This run uses the ASAP7 PDK with modified .lib files. The gates' delay, capacitance and power values were changed, so the results differ from those of the original ASAP7. The other PDK files (.lef, .gds, wire RC) are unchanged.

--- src/rtl/encode.sv ---
// 6502-style instruction encoder: turns a {group, aaa, addressing mode, operand}
// request into a 1-3 byte stream, tagging each byte with its location counter value.
module encode #(
  parameter logic [15:0] RESET_PC = 16'h0000
) (
  input  logic        i_clk,
  input  logic        i_rst_n,
  input  logic        in_valid,
  output logic        in_ready,
  input  logic [1:0]  in_grp,
  input  logic [2:0]  in_aaa,
  input  logic [3:0]  in_mode,
  input  logic [15:0] in_operand,
  input  logic        in_raw,
  input  logic [7:0]  in_opcode,
  input  logic        org_valid,
  input  logic [15:0] org_addr,
  output logic        out_valid,
  input  logic        out_ready,
  output logic [7:0]  out_byte,
  output logic        out_last,
  output logic [15:0] out_addr,
  output logic        err
);

  localparam logic [3:0] M_IMP  = 4'd0,  M_ACC  = 4'd1,  M_IMM = 4'd2,  M_ZPG = 4'd3;
  localparam logic [3:0] M_ZPX  = 4'd4,  M_ZPY  = 4'd5,  M_ABS = 4'd6,  M_ABX = 4'd7;
  localparam logic [3:0] M_ABY  = 4'd8,  M_XIND = 4'd9,  M_INDY = 4'd10, M_IND = 4'd11;
  localparam logic [3:0] M_REL  = 4'd12;

  typedef enum logic [1:0] {IDLE, OP, LO, HI} state_t;

  state_t      state, state_nxt;
  logic [1:0]  len_p0;
  logic [7:0]  opcode_p0;
  logic [15:0] operand_p0;
  logic [15:0] addr;
  logic [1:0]  len_req;
  logic [3:0]  dec;
  logic        legal_req;
  logic [7:0]  op_req;
  logic        accept;
  logic        xfer;

  // Instruction length from addressing mode; 0 marks an illegal mode code.
  function automatic logic [1:0] mode_len(input logic [3:0] mode);
    case (mode)
      M_IMP, M_ACC:                                    return 2'd1;
      M_IMM, M_ZPG, M_ZPX, M_ZPY, M_XIND, M_INDY, M_REL: return 2'd2;
      M_ABS, M_ABX, M_ABY, M_IND:                      return 2'd3;
      default:                                         return 2'd0;
    endcase
  endfunction

  // Returns {legal, bbb} for a non-raw request.
  function automatic logic [3:0] decode_std(input logic [1:0] grp, input logic [2:0] aaa,
                                            input logic [3:0] mode);
    logic       ok;
    logic [2:0] bbb;
    ok  = 1'b0;
    bbb = 3'b000;
    case (grp)
      2'b01: case (mode)
        M_XIND: begin ok = 1'b1;             bbb = 3'b000; end
        M_ZPG:  begin ok = 1'b1;             bbb = 3'b001; end
        M_IMM:  begin ok = (aaa != 3'b100);  bbb = 3'b010; end
        M_ABS:  begin ok = 1'b1;             bbb = 3'b011; end
        M_INDY: begin ok = 1'b1;             bbb = 3'b100; end
        M_ZPX:  begin ok = 1'b1;             bbb = 3'b101; end
        M_ABY:  begin ok = 1'b1;             bbb = 3'b110; end
        M_ABX:  begin ok = 1'b1;             bbb = 3'b111; end
        default: ;
      endcase
      2'b10: case (mode)
        M_IMM:  begin ok = (aaa == 3'b101);                     bbb = 3'b000; end
        M_ZPG:  begin ok = 1'b1;                                bbb = 3'b001; end
        M_ACC:  begin ok = !aaa[2];                             bbb = 3'b010; end
        M_ABS:  begin ok = 1'b1;                                bbb = 3'b011; end
        M_ZPX:  begin ok = (aaa != 3'b100) && (aaa != 3'b101);  bbb = 3'b101; end
        M_ZPY:  begin ok = (aaa == 3'b100) || (aaa == 3'b101);  bbb = 3'b101; end
        M_ABX:  begin ok = (aaa != 3'b100) && (aaa != 3'b101);  bbb = 3'b111; end
        M_ABY:  begin ok = (aaa == 3'b101);                     bbb = 3'b111; end
        default: ;
      endcase
      2'b00: case (mode)
        M_IMM:  begin ok = (aaa >= 3'b101);                                  bbb = 3'b000; end
        M_ZPG:  begin ok = (aaa == 3'b001) || aaa[2];                        bbb = 3'b001; end
        M_ABS:  begin ok = (aaa == 3'b001) || (aaa == 3'b010) || aaa[2];     bbb = 3'b011; end
        M_IND:  begin ok = (aaa == 3'b011);                                  bbb = 3'b011; end
        M_ZPX:  begin ok = (aaa == 3'b100) || (aaa == 3'b101);               bbb = 3'b101; end
        M_ABX:  begin ok = (aaa == 3'b101);                                  bbb = 3'b111; end
        M_REL:  begin ok = 1'b1;                                             bbb = 3'b100; end
        default: ;
      endcase
      default: ;
    endcase
    return {ok, bbb};
  endfunction

  always_comb begin
    len_req   = mode_len(in_mode);
    dec       = decode_std(in_grp, in_aaa, in_mode);
    legal_req = 1'b0;
    op_req    = in_opcode;
    if (in_raw) begin
      legal_req = (len_req != 2'd0);
    end else begin
      legal_req = dec[3] && (len_req != 2'd0);
      op_req    = {in_aaa, dec[2:0], in_grp};
    end
  end

  assign in_ready  = (state == IDLE);
  assign out_valid = (state != IDLE);
  assign accept    = in_valid && in_ready;
  assign xfer      = out_valid && out_ready;
  assign out_addr  = addr;
  assign out_last  = ((state == OP) && (len_p0 == 2'd1)) ||
                     ((state == LO) && (len_p0 == 2'd2)) ||
                     (state == HI);

  always_comb begin
    state_nxt = state;
    case (state)
      IDLE: if (accept && legal_req) state_nxt = OP;
      OP:   if (xfer) state_nxt = (len_p0 == 2'd1) ? IDLE : LO;
      LO:   if (xfer) state_nxt = (len_p0 == 2'd3) ? HI : IDLE;
      HI:   if (xfer) state_nxt = IDLE;
      default: state_nxt = IDLE;
    endcase
  end

  always_comb begin
    out_byte = 8'h00;
    case (state)
      OP:      out_byte = opcode_p0;
      LO:      out_byte = operand_p0[7:0];
      HI:      out_byte = operand_p0[15:8];
      default: out_byte = 8'h00;
    endcase
  end

  // Control state: org load takes priority only in IDLE, where no byte can transfer.
  always_ff @(posedge i_clk or negedge i_rst_n) begin
    if (!i_rst_n) begin
      state  <= IDLE;
      err    <= 1'b0;
      addr   <= RESET_PC;
      len_p0 <= 2'd0;
    end else begin
      state <= state_nxt;
      err   <= accept && !legal_req;
      if (accept && legal_req) len_p0 <= len_req;
      if ((state == IDLE) && org_valid) addr <= org_addr;
      else if (xfer)                    addr <= addr + 16'd1;
    end
  end

  always_ff @(posedge i_clk) begin
    if (accept && legal_req) begin
      opcode_p0  <= op_req;
      operand_p0 <= in_operand;
    end
  end

endmodule

--- config.mk ---
export PLATFORM = asap7
export DESIGN_NAME = encode
export DESIGN_NICKNAME = d
export VERILOG_FILES = /design/src/rtl/encode.sv
export SDC_FILE = /design/constraint.sdc
export NUM_CORES = 1
export LEC_CHECK = 0
export BC_NLDM_LIB_FILES = /design/modified/asap7sc7p5t_AO_RVT_FF_nldm_211120.lib /design/modified/asap7sc7p5t_INVBUF_RVT_FF_nldm_220122.lib /design/modified/asap7sc7p5t_OA_RVT_FF_nldm_211120.lib /design/modified/asap7sc7p5t_SIMPLE_RVT_FF_nldm_211120.lib /design/modified/asap7sc7p5t_SEQ_RVT_FF_nldm_220123.lib
export BUFFER_PORTS_ARGS = -buffer_cell BUFx2_ASAP7_75t_R
export CAP_MARGIN = 20
export CELL_PAD_IN_SITES_DETAIL_PLACEMENT = 2
export CELL_PAD_IN_SITES_GLOBAL_PLACEMENT = 2
export CORE_UTILIZATION = 31
export CORNER = BC
export CTS_BUF_LIST = BUFx4_ASAP7_75t_R
export DETAILED_ROUTE_END_ITERATION = 7
export PLACE_DENSITY = 0.87
export SYNTH_ARGS = -nofsm -noshare
export SYNTH_HDL_FRONTEND = slang
export SYNTH_SLANG_ARGS = --single-unit
--- constraint.sdc ---
# times in ps, capacitances in fF
create_clock -name i_clk -period 133 [get_ports i_clk]
set_input_delay 0 -clock i_clk [delete_from_list [all_inputs] [get_ports i_clk]]
set_output_delay 0 -clock i_clk [all_outputs]
set_load 2 [all_outputs]
--- asap7_excerpts/config.mk ---
# Excerpt of asap7/config.mk
# The design's config.mk overrides what is set with ?=.
export DONT_USE_CELLS          = *x1p*_ASAP7* *xp*_ASAP7*
export DONT_USE_CELLS          += SDF* ICG*
export PLACE_DENSITY ?= 0.60
export MIN_ROUTING_LAYER       ?= M2
export MIN_CLK_ROUTING_LAYER   ?= M4
export MAX_ROUTING_LAYER       ?= M7
--- asap7_excerpts/tech.lef ---
# Excerpt of asap7/lef/asap7_tech_1x_201209.lef
LAYER M2
  TYPE ROUTING ;
  DIRECTION HORIZONTAL ;
  WIDTH 0.018 ;
  PITCH 0.045 0.036 ;
END M2
LAYER M3
  TYPE ROUTING ;
  DIRECTION VERTICAL ;
  PITCH 0.036 ;
  WIDTH 0.018 ;
END M3
LAYER M4
  TYPE ROUTING ;
  DIRECTION HORIZONTAL ;
  PITCH 0.048 ;
  WIDTH 0.024 ;
END M4
LAYER M5
  TYPE ROUTING ;
  DIRECTION VERTICAL ;
  PITCH 0.048 ;
  WIDTH 0.024 ;
END M5
LAYER M6
  TYPE ROUTING ;
  DIRECTION HORIZONTAL ;
  PITCH 0.064 ;
  WIDTH 0.032 ;
END M6
LAYER M7
  TYPE ROUTING ;
  DIRECTION VERTICAL ;
  PITCH 0.064 ;
  WIDTH 0.032 ;
  TYPE ROUTING ;
  DIRECTION VERTICAL ;
END M7
# Excerpt of asap7/lef/asap7sc7p5t_28_R_1x_220121a.lef
SITE asap7sc7p5t
  CLASS CORE ;
  SIZE 0.054 BY 0.270 ;
END asap7sc7p5t
--- asap7_excerpts/setRC.tcl ---
# Excerpt of asap7/setRC.tcl
# kohm/um and fF/um, for estimates until the routed wires are extracted.
set_layer_rc -layer M2 -resistance 4.62311E-02 -capacitance 1.84542E-01
set_layer_rc -layer M3 -resistance 3.63251E-02 -capacitance 1.53955E-01
set_layer_rc -layer M4 -resistance 2.03083E-02 -capacitance 1.89434E-01
set_layer_rc -layer M5 -resistance 1.93005E-02 -capacitance 1.71593E-01
set_layer_rc -layer M6 -resistance 1.18619E-02 -capacitance 1.76146E-01
set_layer_rc -layer M7 -resistance 1.25311E-02 -capacitance 1.47030E-01
set_wire_rc -signal -resistance 3.23151E-02 -capacitance 1.73323E-01
set_wire_rc -clock -resistance 5.13971E-02 -capacitance 1.44549E-01
--- asap7_excerpts/modified/cells.lib ---
/* Modified .lib (not the original ASAP7 values) */
/* An excerpt, not the whole library; the values are the modified ones that the flow read. Cells:
   for some kinds of gate, the type with the most total area after synthesis. Some cells of the
   worst setup path after layout are included. Some of that path's arcs have their delay table, with
   only the index points near the path's slews and loads. Of an arc's conditions, only those that
   set its delay on the path are kept. Further tables are examples, with their first few index
   points only. Units and nominal conditions, the same in each file, are given once. Other cells,
   attributes and tables are omitted. */
/* /design/modified/asap7sc7p5t_AO_RVT_FF_nldm_211120.lib (modified) */
library (asap7sc7p5t_AO_RVT_FF_nldm_211120) {
  delay_model : table_lookup;
  capacitive_load_unit (1,ff);
  leakage_power_unit : "1pW";
  time_unit : "1ps";
  voltage_unit : "1V";
  nom_voltage : 0.77;
  lu_table_template (delay_template_7x7_x1) {
    variable_1 : input_net_transition;
    variable_2 : total_output_net_capacitance;
  }
  power_lut_template (power_template_7x7_x1) {
    variable_1 : input_transition_time;
    variable_2 : total_output_net_capacitance;
  }
  cell (AO21x1_ASAP7_75t_R) {
    area : 0.08748;
    leakage_power () {
      value : 82.8353;
    }
    pin (Y) {
      direction : output;
      function : "(A1 * A2) + (B)";
      max_capacitance : 46.08;
      timing () {
        related_pin : "B";
        timing_sense : positive_unate;
        timing_type : combinational;
        when : "(!A1 * A2)";
        cell_rise (delay_template_7x7_x1) {
          index_1 ("5, 10");
          index_2 ("0.72, 1.44");
          values ( \
            "5.89551, 7.11229", \
            "6.74413, 7.94489" \
          );
        }
      }
      internal_power () {
        related_pin : "B";
        when : "(!A1 * !A2)";
        rise_power (power_template_7x7_x1) {
          index_1 ("5, 10, 20");
          index_2 ("0.72, 1.44");
          values ( \
            "0.201792, 0.211285", \
            "0.192103, 0.199914", \
            "0.18643, 0.193511" \
          );
        }
      }
    }
    pin (A1) {
      direction : input;
      capacitance : 0.682009;
    }
    pin (A2) {
      direction : input;
      capacitance : 0.69759;
    }
    pin (B) {
      direction : input;
      capacitance : 0.697909;
    }
  }
}
/* /design/modified/asap7sc7p5t_INVBUF_RVT_FF_nldm_220122.lib (modified) */
library (asap7sc7p5t_INVBUF_RVT_FF_nldm_211120) {
  lu_table_template (delay_template_7x7_x1) {
    variable_1 : input_net_transition;
    variable_2 : total_output_net_capacitance;
  }
  cell (BUFx2_ASAP7_75t_R) {
    area : 0.0729;
    leakage_power () {
      value : 90.4577;
    }
    pin (Y) {
      direction : output;
      function : "A";
      max_capacitance : 92.16;
      timing () {
        related_pin : "A";
        timing_sense : positive_unate;
        timing_type : combinational;
        cell_rise (delay_template_7x7_x1) {
          index_1 ("5, 10");
          index_2 ("1.44, 2.88");
          values ( \
            "7.18648, 8.48165", \
            "8.05, 9.34186" \
          );
        }
      }
    }
    pin (A) {
      direction : input;
      capacitance : 0.732843;
    }
  }
  cell (INVx1_ASAP7_75t_R) {
    area : 0.04374;
    leakage_power () {
      value : 36.204;
    }
    pin (Y) {
      direction : output;
      function : "!A";
      max_capacitance : 46.08;
    }
    pin (A) {
      direction : input;
      capacitance : 0.765762;
    }
  }
  cell (INVx3_ASAP7_75t_R) {
    area : 0.0729;
    pin (Y) {
      direction : output;
      function : "!A";
      max_capacitance : 92.16;
      timing () {
        related_pin : "A";
        timing_sense : negative_unate;
        timing_type : combinational;
        cell_fall (delay_template_7x7_x1) {
          index_1 ("10, 20, 40");
          index_2 ("1.44, 2.88");
          values ( \
            "2.39276, 3.17204", \
            "2.96876, 4.03614", \
            "3.68353, 5.08453" \
          );
        }
      }
    }
    pin (A) {
      direction : input;
      capacitance : 2.19458;
    }
  }
}
/* /design/modified/asap7sc7p5t_OA_RVT_FF_nldm_211120.lib (modified) */
library (asap7sc7p5t_OA_RVT_FF_nldm_211120) {
  lu_table_template (delay_template_7x7_x1) {
    variable_1 : input_net_transition;
    variable_2 : total_output_net_capacitance;
  }
  power_lut_template (power_template_7x7_x1) {
    variable_1 : input_transition_time;
    variable_2 : total_output_net_capacitance;
  }
  cell (OA21x2_ASAP7_75t_R) {
    area : 0.10206;
    leakage_power () {
      value : 107.738;
    }
    pin (Y) {
      direction : output;
      function : "(A1 * B) + (A2 * B)";
      max_capacitance : 92.16;
      timing () {
        related_pin : "A1";
        timing_sense : positive_unate;
        timing_type : combinational;
        cell_rise (delay_template_7x7_x1) {
          index_1 ("5, 10");
          index_2 ("1.44, 2.88");
          values ( \
            "10.2571, 11.9166", \
            "11.2155, 12.8755" \
          );
        }
      }
      internal_power () {
        related_pin : "B";
        when : "(!A1 * A2)";
        rise_power (power_template_7x7_x1) {
          index_1 ("5, 10");
          index_2 ("1.44, 2.88, 5.76");
          values ( \
            "0.311751, 0.326178, 0.342255", \
            "0.30328, 0.316749, 0.333681" \
          );
        }
      }
    }
    pin (A1) {
      direction : input;
      capacitance : 0.674009;
    }
    pin (A2) {
      direction : input;
      capacitance : 0.706854;
    }
    pin (B) {
      direction : input;
      capacitance : 0.69359;
    }
  }
}
/* /design/modified/asap7sc7p5t_SIMPLE_RVT_FF_nldm_211120.lib (modified) */
library (asap7sc7p5t_SIMPLE_RVT_FF_nldm_250407) {
  lu_table_template (delay_template_7x7) {
    variable_1 : input_net_transition;
    variable_2 : total_output_net_capacitance;
  }
  cell (AND3x1_ASAP7_75t_R) {
    area : 0.08748;
    cell_leakage_power : 57.3892;
    leakage_power () {
      value : 57.3892;
    }
    pin (Y) {
      direction : output;
      function : "(A * B * C)";
      max_capacitance : 46.08;
      timing () {
        related_pin : "A";
        timing_sense : positive_unate;
        timing_type : combinational;
        cell_rise (delay_template_7x7) {
          index_1 ("10, 20");
          index_2 ("0.72, 1.44, 2.88");
          values ( \
            "10.2145, 11.7435, 14.3648", \
            "11.7095, 13.2465, 15.8761" \
          );
        }
      }
    }
    pin (A) {
      direction : input;
      capacitance : 0.79052;
    }
    pin (B) {
      direction : input;
      capacitance : 0.741061;
    }
    pin (C) {
      direction : input;
      capacitance : 0.780955;
    }
  }
  cell (NAND2x1_ASAP7_75t_R) {
    area : 0.08748;
    cell_leakage_power : 53.3066;
    leakage_power () {
      value : 53.3066;
    }
    pin (Y) {
      direction : output;
      function : "(!A) + (!B)";
      max_capacitance : 46.08;
      timing () {
        related_pin : "B";
        timing_sense : negative_unate;
        timing_type : combinational;
        cell_rise (delay_template_7x7) {
          index_1 ("10, 20, 40");
          index_2 ("0.72, 1.44");
          values ( \
            "6.94544, 8.82559", \
            "8.94112, 11.4276", \
            "11.8634, 15.1211" \
          );
        }
      }
    }
    pin (A) {
      direction : input;
      capacitance : 1.33794;
    }
    pin (B) {
      direction : input;
      capacitance : 1.33988;
    }
  }
  cell (NAND2x2_ASAP7_75t_R) {
    area : 0.1458;
    pin (Y) {
      direction : output;
      function : "(!A) + (!B)";
      max_capacitance : 92.16;
      timing () {
        related_pin : "A";
        timing_sense : negative_unate;
        timing_type : combinational;
        cell_rise (delay_template_7x7) {
          index_1 ("10, 20, 40");
          index_2 ("2.88, 5.76");
          values ( \
            "10.1269, 13.6347", \
            "13.0429, 16.7025", \
            "17.357, 22.1292" \
          );
        }
      }
    }
    pin (A) {
      direction : input;
      capacitance : 2.60287;
    }
    pin (B) {
      direction : input;
      capacitance : 2.75498;
    }
  }
  cell (NOR2x1_ASAP7_75t_R) {
    area : 0.08748;
    cell_leakage_power : 39.4507;
    leakage_power () {
      value : 39.4507;
    }
    pin (Y) {
      direction : output;
      function : "(!A * !B)";
      max_capacitance : 46.08;
      timing () {
        related_pin : "A";
        timing_sense : negative_unate;
        timing_type : combinational;
        cell_rise (delay_template_7x7) {
          index_1 ("5, 10");
          index_2 ("0.72, 1.44");
          values ( \
            "3.84408, 4.91434", \
            "4.53456, 5.63898" \
          );
        }
      }
    }
    pin (A) {
      direction : input;
      capacitance : 1.12212;
    }
    pin (B) {
      direction : input;
      capacitance : 1.13732;
    }
  }
  cell (OR3x1_ASAP7_75t_R) {
    area : 0.08748;
    cell_leakage_power : 61.1576;
    leakage_power () {
      value : 61.1576;
    }
    pin (Y) {
      direction : output;
      function : "(A) + (B) + (C)";
      max_capacitance : 46.08;
    }
    pin (A) {
      direction : input;
      capacitance : 0.83673;
    }
    pin (B) {
      direction : input;
      capacitance : 0.784879;
    }
    pin (C) {
      direction : input;
      capacitance : 0.827223;
    }
  }
  cell (OR4x1_ASAP7_75t_R) {
    area : 0.10206;
    pin (Y) {
      direction : output;
      function : "(A) + (B) + (C) + (D)";
      max_capacitance : 46.08;
      timing () {
        related_pin : "B";
        timing_sense : positive_unate;
        timing_type : combinational;
        cell_fall (delay_template_7x7) {
          index_1 ("5, 10, 20");
          index_2 ("2.88, 5.76");
          values ( \
            "16.9141, 21.1887", \
            "17.4216, 21.6984", \
            "18.5748, 22.8559" \
          );
        }
      }
    }
    pin (A) {
      direction : input;
      capacitance : 0.84087;
    }
    pin (B) {
      direction : input;
      capacitance : 0.785466;
    }
    pin (C) {
      direction : input;
      capacitance : 0.783788;
    }
    pin (D) {
      direction : input;
      capacitance : 0.806967;
    }
  }
  cell (TIEHIx1_ASAP7_75t_R) {
    area : 0.04374;
    cell_leakage_power : 0.795658;
    leakage_power () {
      value : 0.795658;
    }
    pin (H) {
      direction : output;
      function : "1";
    }
  }
  cell (XNOR2x2_ASAP7_75t_R) {
    area : 0.16038;
    cell_leakage_power : 109.599;
    leakage_power () {
      value : 109.599;
    }
    pin (Y) {
      direction : output;
      function : "(A * B) + (!A * !B)";
      max_capacitance : 92.16;
      timing () {
        related_pin : "A";
        timing_sense : non_unate;
        timing_type : combinational;
        cell_rise (delay_template_7x7) {
          index_1 ("5, 10");
          index_2 ("1.44, 2.88, 5.76");
          values ( \
            "12.0265, 13.3416, 15.7026", \
            "12.6966, 14.0148, 16.3735" \
          );
        }
      }
    }
    pin (A) {
      direction : input;
      capacitance : 1.48267;
    }
    pin (B) {
      direction : input;
      capacitance : 1.38965;
    }
  }
}
/* /design/modified/asap7sc7p5t_SEQ_RVT_FF_nldm_220123.lib (modified) */
library (asap7sc7p5t_SEQ_RVT_FF_nldm_220123) {
  lu_table_template (delay_template_7x7) {
    variable_1 : input_net_transition;
    variable_2 : total_output_net_capacitance;
  }
  power_lut_template (passive_power_template_7x1) {
    variable_1 : input_transition_time;
  }
  cell (DFFASRHQNx1_ASAP7_75t_R) {
    area : 0.37908;
    leakage_power () {
      value : 240.245;
    }
    pin (QN) {
      direction : output;
      function : "IQN";
      max_capacitance : 46.08;
      timing () {
        related_pin : "CLK";
        timing_sense : non_unate;
        timing_type : rising_edge;
        cell_fall (delay_template_7x7) {
          index_1 ("5, 10, 20");
          index_2 ("2.88, 5.76, 11.52");
          values ( \
            "26.1837, 31.5783, 40.2784", \
            "27.0449, 32.4379, 41.1377", \
            "28.6155, 34.0088, 42.707" \
          );
        }
      }
    }
    pin (CLK) {
      direction : input;
      capacitance : 0.75976;
      internal_power () {
        when : "(!D * !RESETN * !SETN * !QN)";
        rise_power (passive_power_template_7x1) {
          index_1 ("5, 10");
          values ( \
            "0.418125, 0.412075" \
          );
        }
      }
    }
    pin (D) {
      direction : input;
      capacitance : 0.941378;
    }
    pin (RESETN) {
      direction : input;
      capacitance : 1.21239;
    }
    pin (SETN) {
      direction : input;
      capacitance : 1.75833;
    }
    ff (IQN,IQNN) {
      clear : "!SETN";
      clocked_on : "CLK";
      next_state : "!D";
      preset : "!RESETN";
    }
  }
}
The following results are with the modified .lib, not the original.
; ---- Word level (Yosys, flattened, before mapping)
; Memories as Yosys holds them, arrays and structs flattened.
; Index checks and enable logic that the tools add are counted.
[classes]
n_addsub = 1
magnitude_cmp = 1
n_eq_ne = 31
muxes = 20
reduce_logical = 30
[ops]
columns = cell, n
row1 = 16-bit 2-to-1 mux, 2
row2 = 3-bit one-hot mux with 5 select lines, 2
row3 = 8-bit one-hot mux with 3 select lines, 1
row4 = 3-bit one-hot mux with 7 select lines, 1
row5 = "4-bit == test, second input constant", 5
row6 = "16-bit by 1-bit adder with 16-bit output, second input constant", 1
row7 = "4-bit by 3-bit == test with 1-bit output, second input constant", 4
row8 = 2-bit 2-to-1 mux, 6
row9 = 2-bit OR reduction, 6
row10 = "2-bit == test, second input constant", 5
row11 = 1-bit logical AND, 9
row12 = 3-bit one-hot mux with 3 select lines, 1
row13 = "4-bit by 2-bit == test with 1-bit output, second input constant", 2
row14 = 8-bit 2-to-1 mux, 1
row15 = 2-bit one-hot mux with 4 select lines, 1
row16 = 1-bit one-hot mux with 7 select lines, 1
row17 = 7-bit OR reduction, 1
row18 = "2-bit by 1-bit == test with 1-bit output, second input constant", 3
row19 = "3-bit by 2-bit == test with 1-bit output, second input constant", 2
row20 = "3-bit == test, second input constant", 2
row21 = 1-bit logical OR, 6
row22 = "2-bit != test, second input constant", 3
row23 = "3-bit != test, second input constant", 2
row24 = 2-bit nonzero test, 3
row25 = 11 further kinds, 13
[word_totals]
reg_bits = 45
romBits = 32
inputBits = 55
mem_count = 1
[mem_list]
columns = name, words, width, read_ports, rd_ports_with_merged_regs, write_ports, line
row1 = (no name shown), 16, 2, 1, 0, 0, 47  ; case (mode)

; ---- Logic depth before layout (Yosys ltp)
[depth]
ltp_word = 10
mapped_depth = 11

; ---- Least setup slack after synthesis
; Ideal clock, no wire load.
[synth_timing]
kind = reg2reg
start = reg state[1]
end = reg addr[15] (netlist: out_addr[15])
setup_ps = 8.1
t_arrival_ps = 135.8
required_time_ps = 124.9
setup_slack_ps = -10.9
stages_incl_launch_ff = 9
path_buffers = 0
synth_period_minus_slack_ps = 143.9
path_cell_list = DFFASRHQNx1 NAND2x2 INVx3 OR3x2 OR3x1 OR4x1 OR3x1 XNOR2x1 AO21x2
[synth_between]
elab_chain_len = 3
elab_cells_between_ends = 6
classes_between = mux: 1 / reduce/logical: 5
[synth_rtl]
columns = element, line
row1 = start: declaration, 33  ; state_t state, state_nxt;
row2 = start signal: assignment, 151  ; state <= state_nxt;
row3 = 2-bit nonzero test, 114  ; assign out_valid = (state != IDLE);
row4 = via out_valid, 18  ; output logic out_valid,
row5 = 1-bit logical AND, 116  ; assign xfer = out_valid && out_ready;
row6 = 2-bit nonzero test (no source line), -
row7 = end signal: assignment, 154  ; if ((state == IDLE) && org_valid) addr <= org_addr;
row8 = end signal: assignment, 155  ; else if (xfer) addr <= addr + 16'd1;
row9 = end: declaration, 37  ; logic [15:0] addr;
; The timed path passes the listed nets, and every way through them passes these cells.
; A chain may end at the register's enable or synchronous reset.

; ---- Worst setup path after layout
[layout_timing]
start = reg state[1]
end = reg addr[13] (netlist: out_addr[13])
[layout_between]
elab_chain_len = 3
elab_cells_between_ends = 6
classes_between = mux: 1 / reduce/logical: 5
[layout_rtl]
columns = element, line
row1 = 2-bit zero test or 2-bit nonzero test (tied branches), "154, 114"
row2 = "1-bit logical AND, on equally long branches", "154, 116"
row3 = 16-bit 2-to-1 mux or 2-bit nonzero test (tied branches), -
; Parallel ways exist; a longest one is shown, timed or not.

; ---- Use of the excerpt's cells after synthesis
[synth_cells_by_type]
columns = cell, n, area_um2
row1 = DFFASRHQNx1, 21, 7.961
row2 = AO21x1, 46, 4.024
row3 = OA21x2, 31, 3.164
row4 = INVx1, 58, 2.537
row5 = NAND2x1, 21, 1.837
row6 = AND3x1, 20, 1.750
row7 = OR3x1, 15, 1.312
row8 = NOR2x1, 13, 1.137
row9 = BUFx2, 13, 0.948
row10 = XNOR2x2, 5, 0.802
row11 = OR4x1, 4, 0.408
row12 = NAND2x2, 2, 0.292
row13 = INVx3, 1, 0.073
row14 = TIEHIx1, 1, 0.044
row15 = other types (21), 106, 16.971
row16 = all cells, 357, 43.259

; ---- Slew, load and delay along the final worst setup path
; Loads are pin plus wire capacitance. Wire resistance can move a delay away from a plain table lookup.
[layout_path_start]
kind = reg2reg
launch_clock_arrival_ps = 26.8
[layout_path_arcs]
columns = cell, arc, edge_in_out, wire_delay_in_ps, input_transition_ps, fanout, output_load_fF, cell_delay_ps
row1 = DFFASRHQNx1, CLK -> QN, rise -> fall, 0.0, 16.4, 2, 3.57, 29.2
row2 = NAND2x2, A -> Y, fall -> rise, 0.3, 17.6, 3, 4.38, 14.0
row3 = INVx3, A -> Y, rise -> fall, 0.6, 18.0, 2, 1.96, 3.1
row4 = OR3x2, C -> Y, fall -> fall, 0.2, 3.9, 2, 2.48, 14.1
row5 = OR3x2, C -> Y, fall -> fall, 0.2, 7.2, 3, 2.96, 15.0
row6 = OR4x1, B -> Y, fall -> fall, 0.2, 7.8, 4, 4.73, 19.7
row7 = NAND2x1, B -> Y, fall -> rise, 0.5, 17.1, 1, 1.35, 10.3
row8 = AND3x1, A -> Y, rise -> rise, 0.2, 14.5, 1, 0.94, 11.3
row9 = AO21x1, B -> Y, rise -> rise, 0.1, 6.1, 1, 1.43, 7.2
[layout_path_end]
t_arrival_ps = 153.3
required_time_ps = 152.3
setup_slack_ps = -1.0

The following results are with the modified .lib, not the original.
==> results by group <==
Critical path
  • CP startpoint kind: flop
  • Family with the most delay on the worst path: simple AND/OR/NAND/NOR gates
  • Worst reg2reg setup slack: -1 ps
  • Cell Chain, Critical Path: NAND2x2 > INVx3 > OR3x2 > OR3x2 > OR4x1 > NAND2x1 > AND3x1 > AO21x1
  • Max Fanout on Critical Path: 4
  • Reg2reg start: state[1]
  • Crit path capture type: flop
  • Setup Crit Path Kind: flop to flop
  • Max stage delay on crit path: 29 ps
  • Slowest CP cell: DFFASRHQNx1
  • Arrival @ worst endpoint: 153 ps
  • Reg2reg end: out_addr[13]
  • R2R depth: 8
  • WP buf/inv: 1
  • Worst EP required: 152 ps
  • Most used cell, CP: OR3x2

Finish
  • Layout area overhead: 48.1%
  • Share of cells above drive strength 1: 54.8%
  • Layout Cells excl Fill: 688
  • Final instance area: 64.0 um2
  • Nets@finish: 656
  • Ant. Diodes: 0
  • Leading cell type in the layout, fill and taps excluded: BUFx2
  • Most frequent cells in the layout: BUFx2, INVx1, AO21x1, OA21x2, DFFHQNx1

STA
  • RSZ-0062 raised after global routing: yes
  • Min Hold Slack: -0.529 ps
  • FMAX: 7460 MHz
  • Fin. Hold Viols: 4
  • Worst-margin pin slew: 64.8 ps
  • Setup tns final: -0.975 ps
  • Setup Skew: 2.30 ps
  • Minimum clock period after layout: 134 ps
  • Final cycle utilization of the critical path: 101%
  • Slew headroom: 79.7%
  • Final-report setup violation count: 1
  • Worst setup margin: -0.975 ps
  • Fin. max-slew vios: 0

Placement
  • Placed Cells: 541
  • DP HPWL: 883 um
  • Placed cell area: 52.5 um2
  • IO buf count: 82
  • Placer congestion estimate: 0.549

Route
  • M4 wire length: 90 um
  • Wl on M2: 587 um
  • Initial drt markers: 141
  • M3 wire length: 938 um
  • Vias per inst: 6.42
  • Total vias in the final route: 4416
  • DRC errors left: 0
  • DRT Pass-1 Iters: 3
  • Antenna viol nets, final: 0
  • Avg WL per Cell: 2.42 um
  • Total Wirelength: 1660 um

Synth
  • Mapped Avg Cell Area: 0.121 um2
  • Post-synthesis cell type count: 35
  • Seq/Total Area, Yosys: 34.6%
  • Async S/R FF share, synth: 46.7%
  • Mapped Cells: 357
  • Post-synthesis register bit count: 45
  • Mapped Area: 43.3 um2
  • Total of warnings raised by yosys: 1
  • Synth Flop Type: DFFHQNx1

Die
  • IO Pins: 83
  • FP Rows: 43
  • Die Y: 13.8 um
  • Die footprint: 191 um2
  • Initial Utilization: 31.7%
  • Die Wd: 13.8 um
  • Core area: 137 um2

Run
  • MaxCap Viol Count: 0

Power and ir drop
  • Worst IR Drop VDD: 20.3 mV
  • P per Cell Area: 69300 mW/mm2
  • Sw Ratio: 36.3%
  • Leak: 36.4 nW
  • Cell Int Power: 2.82 mW
  • Combinational Power Share: 58.4%
  • Overall Power: 4.44 mW
  • NetSw: 1.61 mW
  • Sequential share of power: 31.3%
  • Clock power share: 10.3%

Outcome
  • Failing checks: hold timing, setup timing
  • Status: complete, but fails checks

Clocking
  • Clock Pin Slew Worst Setup and Hold Paths: 20 ps
  • CTS Buf Count: 5
  • Clock sinks: 45
  • Max Root-Sink Buffers: 2
  • Worst-Skew Late Latency: 28 ps
  • CTS H-tree depth: 2
  • CTS tree: done
  • CTS root buffer: BUFx4

Worst hold path
  • Worst Hold Class: input port to flop
  • Hold wc startpoint: in_operand[8]
  • Hold Crit Depth: 5
  • Worst Hold End: operand_p0[8]

GRT
  • Largest net degree at the start of global routing: 28
  • First-pass GRT wire length: 2310 um
  • Grt ovf: 0
  • Vias in the first global route: 4308
  • GRT Resource Usage Total: 9.50%
-- tightest hold or removal path: stages --
cell,delay [ps]
BUFx2,6
BUFx2,7
BUFx2,6
OA21x2,10
BUFx2,7
-- cells in the mapped netlist, types with 2 or more instances --
cell / count / area (um2)
OA21x2: 31 / 3.16
XNOR2x1: 2 / 0.350
AND4x1: 3 / 0.306
AND5x1: 2 / 0.233
XNOR2x2: 5 / 0.802
OR3x1: 15 / 1.31
NAND2x2: 2 / 0.292
NAND2x1: 21 / 1.84
INVx1: 58 / 2.54
OA211x2: 23 / 2.68
AND3x1: 20 / 1.75
BUFx3: 5 / 0.437
NOR2x1: 13 / 1.14
BUFx2: 13 / 0.948
OR5x1: 2 / 0.233
AO21x1: 46 / 4.02
AO32x1: 4 / 0.467
BUFx6f: 4 / 0.583
OR4x1: 4 / 0.408
OAI21x1: 2 / 0.233
XOR2x2: 5 / 0.802
AOI211x1: 3 / 0.525
AO22x1: 4 / 0.525
DFFASRHQNx1: 21 / 7.96
AOI22x1: 7 / 1.02
DFFHQNx1: 24 / 7.00
AND2x2: 10 / 0.875
-- power groups by stage --
| stage | registers (mW) | logic, mW | clock network (mW) |
|---|---|---|---|
| after floorplan | 1.38 | 1.66 | 0 |
| after global placement | 1.38 | 2.12 | 0 |
| after detailed placement | 1.39 | 2.15 | 0 |
| after CTS | 1.37 | 2.44 | 0.454 |
| after global routing | 1.40 | 2.68 | 0.470 |
| final | 1.39 | 2.59 | 0.456 |
-- per-stage QoR --
step | worst slack [ps] | util, %
floorplan | -6.22 | -
global placement | 6.26 | 38.4
detailed placement | 2.75 | 38.4
CTS | 0.773 | 45.4
global route | -3.55 | 46.9
finish | -0.975 | 46.9
-- layer usage --
layer	share of wire, %	track usage (%)
M5	2.8	2.52
M7	0	0
M6	0	0
M3	56	22.1
M4	5.4	2.27
M2	35	18.8
-- how the worst max path moves through the flow --
stage	slack, ps	startpoint	to	cells after the start
2_1_floorplan	-6	state[1]	out_addr[15]	8
3_3_place_gp	6	state[0]	out_addr[15]	8
3_5_place_dp	3	state[0]	out_addr[15]	8
4_1_cts	0.8	state[0]	out_addr[15]	8
5_1_grt	-4	state[1]	out_addr[13]	8
6_report	-1	state[1]	out_addr[13]	8
-- registers in the layout, indices dropped and copies added (netlist names) --
name        count
state           2
opcode_p0       8
out_addr       16
len_p0          2
err             1
operand_p0     16
-- logic make-up (layout without fill, tap and decap cells) --
| logic type | count (synthesis) | count (layout) | synth area share [%] |
|---|---|---|---|
| AO/OA/AOI/OAI | 124 | 124 | 30.4 |
| AND/OR/NAND/NOR | 94 | 94 | 19.8 |
| buffers and inverters | 81 | 306 | 10.6 |
| flip-flops | 45 | 45 | 34.6 |
| XOR/XNOR | 12 | 12 | 4.52 |
| other | 1 | 21 | 0.101 |
-- cell type report --
class / count / area, um2
tie: 21 / 0.919
fill: 971 / 72.6
clock inverter: 3 / 0.846
tap: 86 / 2.51
clock buffer: 5 / 0.510
inverter: 59 / 2.62
timing repair buffer: 239 / 18.0
multi-input combinational: 230 / 23.7
sequential: 45 / 15.0
-- what timing repair did --
item | 4_1_cts | 5_1_grt
endpoints found under the hold margin | 63 | 19
hold buffers | 112 | 24
setup buffers | 0 | 4
setup endpoints to repair | 0 | 5
gates resized for setup | 0 | 2
Power figures use the tool's default switching activity.
